File: config.mk
export PLATFORM = ihp-sg13g2
export DESIGN_NAME = truth_table_sequencer
export DESIGN_NICKNAME = d
export VERILOG_FILES = /design/src/rtl/truth_table_sequencer.sv
export SDC_FILE = /design/constraint.sdc
export NUM_CORES = 1
export LEC_CHECK = 0
export ABC_AREA = 1
export BUFFER_PORTS_ARGS = -buffer_cell sg13g2_buf_2
export CAP_MARGIN = 20
export CORE_MARGIN = 24
export CORE_UTILIZATION = 35
export DETAILED_ROUTE_END_ITERATION = 8
export GPL_TIMING_DRIVEN = 0
export PLACE_DENSITY = 0.6
export SLEW_MARGIN = 10
export SYNTH_ARGS = -nofsm -noshare
export SYNTH_HDL_FRONTEND = slang
export SYNTH_SLANG_ARGS = --single-unit
File: constraint.sdc
create_clock -name clk -period 0.9 [get_ports clk]
set_clock_uncertainty 0.05 [all_clocks]
set_input_delay 0.09 -clock clk [delete_from_list [all_inputs] [get_ports clk]]
set_output_delay 0.09 -clock clk [all_outputs]
set_load 0.01 [all_outputs]
File: src/rtl/truth_table_sequencer.sv
// rtl/truth_table_sequencer.sv - steps a small combinational DUT through every input vector and checks it
module truth_table_sequencer #(
  parameter int                 N_IN          = 3,
  parameter int                 SETTLE_CYCLES = 4,
  parameter logic [2**N_IN-1:0] EXP_TABLE     = 8'hE0
) (
  input  logic                 clk,
  input  logic                 rst_n,
  input  logic                 start,
  input  logic                 dut_out,
  output logic [N_IN-1:0]      dut_in,
  output logic                 busy,
  output logic                 done,
  output logic                 pass,
  output logic [N_IN:0]        err_count,
  output logic [N_IN-1:0]      first_fail_idx,
  output logic                 fail_seen,
  output logic [2**N_IN-1:0]   capture
);

  localparam int CW = (SETTLE_CYCLES > 1) ? $clog2(SETTLE_CYCLES) : 1;

  typedef enum logic [2:0] {IDLE, APPLY, SETTLE, SAMPLE, DONE} state_t;

  state_t          state;
  logic [N_IN-1:0] idx;
  logic [CW-1:0]   cnt;
  logic            exp_bit;
  logic            mismatch;
  logic [N_IN:0]   err_next;

  // X/Z on the DUT output must never be taken as a match.
  always_comb begin
    exp_bit  = EXP_TABLE[idx];
    mismatch = (dut_out !== exp_bit);
    err_next = err_count + {{N_IN{1'b0}}, mismatch};
  end

  always_ff @(posedge clk) begin
    if (!rst_n) begin
      state          <= IDLE;
      idx            <= '0;
      cnt            <= '0;
      dut_in         <= '0;
      busy           <= 1'b0;
      done           <= 1'b0;
      pass           <= 1'b0;
      err_count      <= '0;
      first_fail_idx <= '0;
      fail_seen      <= 1'b0;
      capture        <= '0;
    end else begin
      case (state)
        IDLE, DONE: begin
          if (start) begin
            state          <= APPLY;
            idx            <= '0;
            err_count      <= '0;
            fail_seen      <= 1'b0;
            first_fail_idx <= '0;
            capture        <= '0;
            busy           <= 1'b1;
            done           <= 1'b0;
            pass           <= 1'b0;
          end
        end
        APPLY: begin
          dut_in <= idx;
          cnt    <= CW'(SETTLE_CYCLES - 1);
          state  <= SETTLE;
        end
        SETTLE: begin
          if (cnt == '0) state <= SAMPLE;
          else           cnt   <= cnt - 1'b1;
        end
        SAMPLE: begin
          capture[idx] <= dut_out;
          err_count    <= err_next;
          if (mismatch && !fail_seen) begin
            first_fail_idx <= idx;
            fail_seen      <= 1'b1;
          end
          // Leaving from the last index means idx never has to wrap.
          if (idx == {N_IN{1'b1}}) begin
            state <= DONE;
            busy  <= 1'b0;
            done  <= 1'b1;
            pass  <= (err_next == '0);
          end else begin
            idx   <= idx + 1'b1;
            state <= APPLY;
          end
        end
        default: state <= IDLE;
      endcase
    end
  end

endmodule

==> run summary, run 1 <==
VDD IR max: 5723 uV
Synth cell types: 24
Yosys top cell area share: 54.21%
Mean Syn Cell Area: 15.56 um^2
Final HPWL DP: 4095 um
Metal3 WL: 2540 um
Final Non-Filler Cells: 280
DIE HEIGHT: 137.5 um
Share of cells above drive strength 1: 28.57%
Drt wl/cell: 20.40 um
Max Cap Viol: 0
Req. time, crit path: 0.95 ns
Metal4 Wirelength: 90 um
Synthesis-to-layout area growth: 35.69%
Synthesized cell area: 2801 um^2
CTS root buffer: buf_4
Largest net degree at the start of global routing: 9
First-pass GRT wire length: 8726 um
Setup WS pre-CTS: -0.1791 ns
Antenna viol nets, final: 0
Pins over their fanout limit: 0
Final setup violation count: 30
Tapcell Cnt: 0
Post-layout util: 48.97%
Net count reported at finish: 279
PwrDens: 902.4 nW/um^2
CTS Buf Count: 9
DRT iter0 DRCs: 56
Hold-fix buffers, CTS: 0
Sequential share of the synthesized area: 54.21%
Worst slew pin tran: 0.1933 ns
Top sig layer: Metal4
Synth top area cells: dfrbpq_1 (54%), a21oi_1 (6.2%), o21ai_1 (5.8%)
Post-Synthesis Cells: 180
CP arrival: 1.09 ns
Pleak: 257.3 nW
Overflow after GRT: 0
IO buf count: 25
Starting Density: 36.09%
Final worst-path cycle share: 116.3%
Ys flop type: dfrbpq_1
Placed Cells: 239
Vias in the first global route: 1416
Hold Crit Class: input port to flop
First drt pass iteration count: 4
Count leader, synth: dfrbpq_1
N_diodes: 0
Post-route minimum period: 1.047 ns
Fin. Hold Viols: 0
Number of fillers in the final layout: 503
Top cells by count, synth: dfrbpq_1 (31), a21oi_1 (19), nand2_1 (19), inv_1 (18), o21ai_1 (18)
Residual DRC count: 0
Routed WL: 5713 um
# IOs: 26
Largest area contributor in the netlist: dfrbpq_1
Max clock buf depth: 2
Clock-pin slew on the worst setup and hold paths: 0.04 ns
Worst Path Max Fanout: 8
Max Clk Rate: 0.9555 GHz
Synth warnings: 1
Fin. max-slew vios: 0
Final worst setup slack: -0.1466 ns
Vias per inst: 5.011
Row count: 23
Core Area: 7762 um^2
Setup repair after global routing missed its margin: true
Post-synthesis register bit count: 31
TritonCTS clock tree: built
Hold WS: 0.06481 ns
Outcome: complete, but fails checks
Die area: 18900 um^2
DRT Metal2 WL: 3081 um
Worst setup EP type: flop
Slew headroom: 92.29%
Critical Path Source Type: flop
Via Count: 1403
Total clock sinks: 31
Number of antenna violations at the first check in global routing: 0
RD Place Congestion: 0.4791
Die W: 137.5 um
GRT Total Usage: 4.241%
Kind of critical path: flop to flop
Clock latency on the worst-skew pair: 0.22 ns
H-tree Lvls: 3
Failing checks: negative setup slack
==> layout by cell type, fill, tap and decap left out <==
| master | netlist | routed |
|---|---|---|
| nand3b_1 | 2 | 2 |
| buf_8 | 0 | 3 |
| inv_4 | 2 | 2 |
| nand2_2 | 1 | 2 |
| dfrbpq_1 | 31 | 26 |
| nand2_1 | 19 | 18 |
| nor2_2 | 9 | 10 |
| nor2b_2 | 1 | 3 |
| a22oi_1 | 4 | 4 |
| buf_4 | 1 | 11 |
| inv_2 | 4 | 6 |
| a21oi_2 | 0 | 5 |
| nand4_1 | 1 | 1 |
| inv_1 | 18 | 17 |
| nand2b_1 | 2 | 2 |
| nor3_1 | 8 | 6 |
| buf_16 | 0 | 1 |
| xnor2_1 | 1 | 1 |
| tiehi | 1 | 31 |
| nand3_1 | 12 | 12 |
| buf_2 | 1 | 27 |
| dfrbpq_2 | 0 | 5 |
| nor2_1 | 17 | 16 |
| o21ai_1 | 18 | 18 |
| buf_1 | 2 | 31 |
| nor3_2 | 3 | 5 |
| nor2b_1 | 3 | 1 |
| a21oi_1 | 19 | 14 |
==> per-stage QoR <==
step                      cell area [um^2]  setup TNS [ns]  power (mW)
final                                 3801          -2.339       3.430
after global routing                  3801          -4.138       3.587
after CTS                             3649          -1.489       3.363
after detailed placement              3286          -2.396       2.497
after global placement                3257          -1.566       2.481
after floorplan                       3030        -0.01777       2.358
==> report_power, final <==
| group | switching [mW] | total (mW) | internal (mW) |
|---|---|---|---|
| sequential | 0.0544 | 2.07 | 2.01 |
| clock | 0.339 | 0.782 | 0.443 |
| combinational | 0.315 | 0.580 | 0.265 |
==> worst max-delay path, cell delays in order, from the launching register on <==
cell,delay [ns]
dfrbpq_2,0.21
nand3b_1,0.14
buf_8,0.13
buf_1,0.07
a21oi_2,0.10
buf_1,0.10
o21ai_1,0.07
a21oi_2,0.07
==> per-layer routing <==
metal | GRT usage, % | up-vias
Metal3 | 6.905 | 13
Metal1 | - | 780
Metal2 | 10.46 | 610
Metal4 | 0 | 0
Metal5 | 0 | -
==> worst paths after layout <==
check,startpoint,end,slack (ns),depth (start not counted)
min reg2reg,capture[7]$_SDFFE_PN0P_,capture[7]$_SDFFE_PN0P_,0.24,2
max,state[1]$_SDFFE_PN0P_,idx[0]$_SDFFE_PN0P_,-0.15,7
max reg2reg,state[1]$_SDFFE_PN0P_,idx[0]$_SDFFE_PN0P_,-0.15,7
min,dut_out,capture[7]$_SDFFE_PN0P_,0.06,3
==> area by class of cell <==
class | instances | area, um^2 | share of cell area [%]
tie | 31 | 225.0 | 5.919
buffer | 4 | 61.69 | 1.623
clock buffer | 15 | 174.2 | 4.582
timing repair buffer | 54 | 509.8 | 13.41
sequential | 31 | 1528 | 40.19
clock inverter | 1 | 5.443 | 0.1432
multi-input combinational | 120 | 1145 | 30.12
inverter | 24 | 152.4 | 4.010
==> repair_timing <==
| action | 4_1_cts | 5_1_grt |
|---|---|---|
| endpoints found under the hold margin | 0 | 0 |
| gates resized for setup | 11 | 12 |
| setup buffers | 13 | 13 |
| pin swaps | 6 | 9 |
| setup endpoints to repair | 24 | 31 |
==> state kept, by name (all words and copies together), names as in the netlist, 2 cells and up <==
signal / cells
first_fail_idx: 3
idx: 3
state: 3
cnt: 2
dut_in: 3
err_count: 4
capture: 8
==> cells by family (layout without fill, tap and decap cells) <==
kind of cell           Yosys count  count (layout)  share of synthesized area (%)
AND/OR/NAND/NOR                 78              78                          24.81
AO/OA/AOI/OAI                   41              41                          13.53
flip-flops                      31              31                          54.21
buffers and inverters           28              98                          6.671
other                            1              31                         0.2591
XOR/XNOR                         1               1                         0.5182
Note: power is estimated with default switching activity, not from simulation.
==> run 2: changes to the inputs <==
- SETUP_SLACK_MARGIN: default -> 0.5
==> run summary, run 2 (synthesis results as in run 1) <==
CP Cell Sequence: nand3b_1 > buf_8 > buf_1 > a21oi_2 > buf_1 > nor3_2 > nor3_2
GRT Total Usage: 4.711% (+0.47 points)
IO buf count: 25 (unchanged)
Slew headroom: 90.68% (-1.6 points)
Reg2reg end: state[0]$_SDFFE_PN0P_
Net count reported at finish: 305 (+9.3%)
Worst setup EP type: flop
Drt wl/cell: 20.83 um (+2.1%)
N_diodes: 0 (unchanged)
Final worst-path cycle share: 115.4% (-0.92 points)
Req. time, crit path: 0.95 ns (about the same)
Number of fillers in the final layout: 463 (-8.0%)
CP bufs+invs: 3 (unchanged)
Pleak: 246.7 nW (-4.1%)
Total clock sinks: 31 (unchanged)
Fin. Hold Viols: 0 (unchanged)
CTS root buffer: buf_4
Starting Density: 36.09% (unchanged)
Top reg by flops: capture
Setup repair after global routing missed its margin: true
Die W: 137.5 um (unchanged)
Overflow after GRT: 0 (unchanged)
Fin. max-slew vios: 0 (unchanged)
Worst Path Max Fanout: 7 (-1)
Min-delay src: dut_out
Final setup violation count: 27 (-10%)
DRT iter0 DRCs: 106 (+89%)
Residual DRC count: 0 (unchanged)
Vias per inst: 5.046 (+0.70%)
Placed Area: 3291 um^2 (+0.17%)
First drt pass iteration count: 4 (unchanged)
TritonCTS clock tree: built
Slowest cell on crit path: dfrbpq_2
Antenna viol nets, final: 0 (unchanged)
Slowest stage delay, CP: 0.21 ns (about the same)
Worst slew pin tran: 0.2336 ns (+0.04030 ns)
Hold Crit Class: input port to flop
Die area: 18900 um^2 (unchanged)
Commonest cells after routing, fill and taps aside: buf_1 (51), tiehi (31), buf_2 (25)
Vias in the first global route: 1566 (+11%)
Share of cells above drive strength 1: 33.01% (+4.4 points)
Crit path depth: 7 (unchanged)
Pins over their fanout limit: 0 (unchanged)
H-tree Lvls: 3 (unchanged)
Core Area: 7762 um^2 (unchanged)
Failing checks: negative setup slack
DIE HEIGHT: 137.5 um (unchanged)
CP arrival: 1.09 ns (about the same)
Final HPWL DP: 4195 um (+2.5%)
R2R Setup Slk: -0.14 ns (about the same)
Max reg flops: 8 (unchanged)
Number of antenna violations at the first check in global routing: 0 (unchanged)
Row count: 23 (unchanged)
Kind of critical path: flop to flop
Register area: 1542 um^2 (+0.95%)
CTS Buf Count: 9 (unchanged)
Multi-input logic area: 1181 um^2 (+3.2%)
Most common cell after layout, fill and taps aside: buf_1
R2R Path Start: state[1]$_SDFFE_PN0P_
Final instance area: 4177 um^2 (+9.9%)
PwrDens: 858.0 nW/um^2 (-4.9%)
# IOs: 26 (unchanged)
Max Cap Viol: 0 (unchanged)
Routed WL: 6375 um (+12%)
Clock latency on the worst-skew pair: 0.22 ns (about the same)
Largest regs: capture (8), err_count (4)
Max clock buf depth: 2 (unchanged)
RD Place Congestion: 0.4763 (-0.58%)
Outcome: complete, but fails checks
Tapcell Cnt: 0 (unchanged)
Post-layout util: 53.81% (+4.8 points)
First-pass GRT wire length: 9921 um (+14%)
Max Clk Rate: 0.9631 GHz (+0.80%)
Post-route minimum period: 1.038 ns (-0.008260 ns)
Critical Path Source Type: flop
Synthesis-to-layout area growth: 49.09%
Largest net degree at the start of global routing: 9 (unchanged)
Hold-fix buffers, CTS: 0 (unchanged)
CP delay by family, top: buffers and inverters
Worst reg2reg path depth: 7 (unchanged)
Hold Path Sink: capture[7]$_SDFFE_PN0P_
Via Count: 1544 (+10%)
Clock-pin slew on the worst setup and hold paths: 0.04 ns (about the same)
Final worst setup slack: -0.1383 ns (+0.008260 ns)
Hold depth: 3 (unchanged)
VDD IR max: 5323 uV (-7.0%)
run 2: repair_timing:
action                     in CTS  in global routing
resized for setup              30                 19
hold endpoints to repair        0                  0
setup endpoints to repair      53                 53
setup buffers                  39                 12
pin swaps                      12                  7
run 2: area by class of cell:
type                            count  area share [%]
Multi-Input combinational cell    120           28.28
Tie cell                           31           5.387
Clock inverter                      1          0.1303
Timing Repair Buffer               80           19.98
Sequential cell                    31           36.92
Inverter                           24           3.649
Clock buffer                       15           4.170
Buffer                              4           1.477
run 2: routing by layer:
| layer | wire length, um | part of all wire (%) | global-route usage (%) | vias to the layer above |
|---|---|---|---|---|
| Metal2 | 3721 | 58 | 13.06 | 679 |
| Metal5 | 0 | 0 | 0 | - |
| Metal3 | 2500 | 39 | 6.575 | 30 |
| Metal1 | - | - | - | 835 |
| Metal4 | 153 | 2.4 | 0 | 0 |
run 2: power breakdown:
group          switching, mW  internal, mW
logic                  0.357         0.350
clock network          0.358         0.443
registers             0.0563          2.02
run 2: worst max-delay path by stage:
stage                                   end  slack, ns             startpoint
floorplan           capture[7]$_SDFFE_PN0P_     -0.006  state[2]$_SDFFE_PN0P_
global placement        idx[1]$_SDFFE_PN0P_      -0.16  state[2]$_SDFFE_PN0P_
detailed placement  capture[6]$_SDFFE_PN0P_      -0.19  state[2]$_SDFFE_PN0P_
CTS                 capture[7]$_SDFFE_PN0P_       -0.1  state[1]$_SDFFE_PN0P_
global route          state[0]$_SDFFE_PN0P_      -0.22  state[1]$_SDFFE_PN0P_
finish                state[0]$_SDFFE_PN0P_      -0.14  state[1]$_SDFFE_PN0P_
run 2: per-stage QoR:
step | hold slack [ns] | instances | setup TNS (ns) | setup slack (ns) | power, mW
5_1_grt | 0.04127 | 306 | -4.408 | -0.2249 | 3.750
3_5_place_dp | 0.2357 | 239 | -2.445 | -0.1917 | 2.501
3_3_place_gp | 0.2338 | 235 | -1.954 | -0.1564 | 2.485
6_report | 0.05464 | 306 | -2.256 | -0.1383 | 3.584
4_1_cts | 0.03966 | 294 | -1.076 | -0.09608 | 3.505
2_1_floorplan | 0.1541 | 210 | -0.01781 | -0.006402 | 2.361
run 2: worst register-to-register path, stage delays in order (launching register included):
cell	delay (ns)
dfrbpq_2	0.21
nand3b_1	0.14
buf_8	0.13
buf_1	0.08
a21oi_2	0.09
buf_1	0.11
nor3_2	0.04
nor3_2	0.08
==> run 3: changes to the inputs <==
- CORE_UTILIZATION: 35 -> 30
- PLACE_DENSITY: 0.6 -> 0.54
- TNS_END_PERCENT: default -> 100
==> run summary, run 3 (synthesis results as in run 1) <==
Metal3 Usage GRT: 7.136% (+0.56 points)
Hold-fix buffers, CTS: 0 (unchanged)
H-tree Lvls: 3 (unchanged)
CTS Buf Count: 9 (unchanged)
Min-delay src: dut_out
Failing checks: negative setup slack
Number of fillers in the final layout: 569 (+23%)
Worst slew pin tran: 0.2068 ns (-0.02683 ns)
RD Place Congestion: 0.4865 (+2.1%)
Final HPWL DP: 4228 um (+0.77%)
Antenna viol nets, final: 0 (unchanged)
Routed WL: 6233 um (-2.2%)
Final worst setup slack: -0.1447 ns (-0.006419 ns)
Fin. max-slew vios: 0 (unchanged)
Clock-pin slew on the worst setup and hold paths: 0.04 ns (about the same)
First drt pass iteration count: 4 (unchanged)
Reg2reg end: state[2]$_SDFFE_PN0P_
# IOs: 26 (unchanged)
Worst setup EP type: flop
Via Count: 1459 (-5.5%)
Die area: 20920 um^2 (+11%)
Vias per inst: 4.912 (-2.6%)
Row count: 24 (+4.3%)
PwrDens: 850.3 nW/um^2 (-0.90%)
VDD IR max: 10300 uV (+94%)
Worst reg2reg path depth: 9 (+2)
Starting Density: 32.01% (-4.1 points)
Clock share of power: 22.7% (+0.3 points)
TritonCTS clock tree: built
R2R Path Start: state[2]$_SDFFE_PN0P_
Net count reported at finish: 296 (-3.0%)
IO buf count: 25 (unchanged)
Busiest grt layer: Metal2
Combinational share of power: 18.4% (-1.3 points)
Max Cap Viol: 0 (unchanged)
Share of total power in sequential cells: 58.9% (+1.0 points)
CP arrival: 1.10 ns (about the same)
Pleak: 304.8 nW (+24%)
Post-route minimum period: 1.045 ns (+0.006419 ns)
Fin. Hold Viols: 0 (unchanged)
Max clock buf depth: 2 (unchanged)
Setup repair after global routing missed its margin: true
Worst Path Max Fanout: 3 (-4)
DIE HEIGHT: 144.6 um (+5.2%)
Max Clk Rate: 0.9572 GHz (-0.61%)
Tapcell Cnt: 0 (unchanged)
PnR Total Power: 3.522 mW (-1.7%)
GRT Total Usage: 4.156% (-0.55 points)
R2R Setup Slk: -0.14 ns (about the same)
Largest net degree at the start of global routing: 9 (unchanged)
P_sw: 743.7 uW (-3.6%)
Critical Path Source Type: flop
Die W: 144.6 um (+5.2%)
Vias in the first global route: 1515 (-3.3%)
Synthesis-to-layout area growth: 47.86%
GR Util Metal4: 0% (unchanged)
Internal: 2.778 mW (-1.2%)
Total clock sinks: 31 (unchanged)
Outcome: complete, but fails checks
Max reg flops: 8 (unchanged)
Post-layout util: 47.33% (-6.5 points)
Final setup violation count: 30 (+11%)
Clock latency on the worst-skew pair: 0.23 ns (about the same)
First-pass GRT wire length: 9446 um (-4.8%)
Pins over their fanout limit: 0 (unchanged)
Kind of critical path: flop to flop
Overflow after GRT: 0 (unchanged)
Hold Path Sink: capture[6]$_SDFFE_PN0P_
Commonest cells after routing, fill and taps aside: buf_1 (47), tiehi (31), o21ai_1 (18)
DRT iter0 DRCs: 53 (-50%)
Largest regs: capture (8), err_count (4)
Req. time, crit path: 0.96 ns (about the same)
Top reg by flops: capture
Hold Crit Class: input port to flop
Final worst-path cycle share: 116.1% (+0.71 points)
Number of antenna violations at the first check in global routing: 0 (unchanged)
Sw Share: 21.12% (-0.41 points)
Metal2 GRT Util: 9.760% (-3.3 points)
Share of cells above drive strength 1: 33.33% (+0.33 points)
Drt wl/cell: 20.99 um (+0.74%)
Hold depth: 3 (unchanged)
Residual DRC count: 0 (unchanged)
Most common cell after layout, fill and taps aside: buf_1
Slew headroom: 91.75% (+1.1 points)
Setup WS pre-CTS: -0.1809 ns (+0.01079 ns)
N_diodes: 0 (unchanged)
CTS root buffer: buf_4
Core Area: 8753 um^2 (+13%)
-- run 3: layer usage --
| layer | routed length, um | share of wire, % |
|---|---|---|
| Metal2 | 3369 | 54 |
| Metal4 | 89 | 1.4 |
| Metal3 | 2775 | 45 |
| Metal5 | 0 | 0 |
-- run 3: worst max-delay path by stage --
stage                               start                 endpoint  slack, ns  depth (start not counted)
floorplan           state[2]$_SDFFE_PN0P_  capture[7]$_SDFFE_PN0P_     -0.006                          7
global placement    state[2]$_SDFFE_PN0P_      idx[1]$_SDFFE_PN0P_      -0.14                          8
detailed placement  state[2]$_SDFFE_PN0P_  capture[6]$_SDFFE_PN0P_      -0.18                          7
CTS                 state[1]$_SDFFE_PN0P_      idx[1]$_SDFFE_PN0P_      -0.11                          9
global route        state[1]$_SDFFE_PN0P_      idx[1]$_SDFFE_PN0P_      -0.22                          9
finish              state[2]$_SDFFE_PN0P_    state[2]$_SDFFE_PN0P_      -0.14                          9
-- run 3: power by group through the flow --
stage,Clock (mW),Sequential (mW),Combinational (mW)
after floorplan,0,2.09,0.272
after global placement,0,2.09,0.402
after detailed placement,0,2.09,0.410
after CTS,0.825,2.07,0.599
after global routing,0.892,2.09,0.712
final,0.800,2.08,0.647
-- run 3: cell type report --
cell class | instances | area [um^2] | share of cell area, %
sequential | 31 | 1546 | 37.32
multi-input combinational | 120 | 1170 | 28.25
timing repair buffer | 71 | 803.8 | 19.40
tie | 31 | 225.0 | 5.431
clock buffer | 15 | 174.2 | 4.205
inverter | 24 | 156.0 | 3.767
buffer | 4 | 61.69 | 1.489
clock inverter | 1 | 5.443 | 0.1314
-- run 3: critical path, cell delays in order, from the launching register on --
cell      delay (ns)
dfrbpq_2        0.19
buf_2           0.08
buf_8           0.07
nor3_2          0.12
inv_2           0.07
nor2b_2         0.08
nor2_2          0.05
o21ai_1         0.06
a21oi_1         0.10
nor2_1          0.05
-- run 3: what timing repair did --
action                     4_1_cts  5_1_grt
setup endpoints to repair       53       53
pin swaps                       13        9
gates resized for setup         34       18
setup buffers                   32       10
-- run 3: through the flow --
stage | std cells | setup TNS [ns] | area [um^2] | hold slack [ns]
floorplan | 210 | -0.01781 | 3035 | 0.1541
global placement | 235 | -1.732 | 3262 | 0.2365
detailed placement | 239 | -2.420 | 3291 | 0.2357
CTS | 287 | -1.507 | 3959 | 0.04510
global route | 297 | -4.633 | 4142 | 0.04697
finish | 297 | -2.359 | 4142 | 0.06016
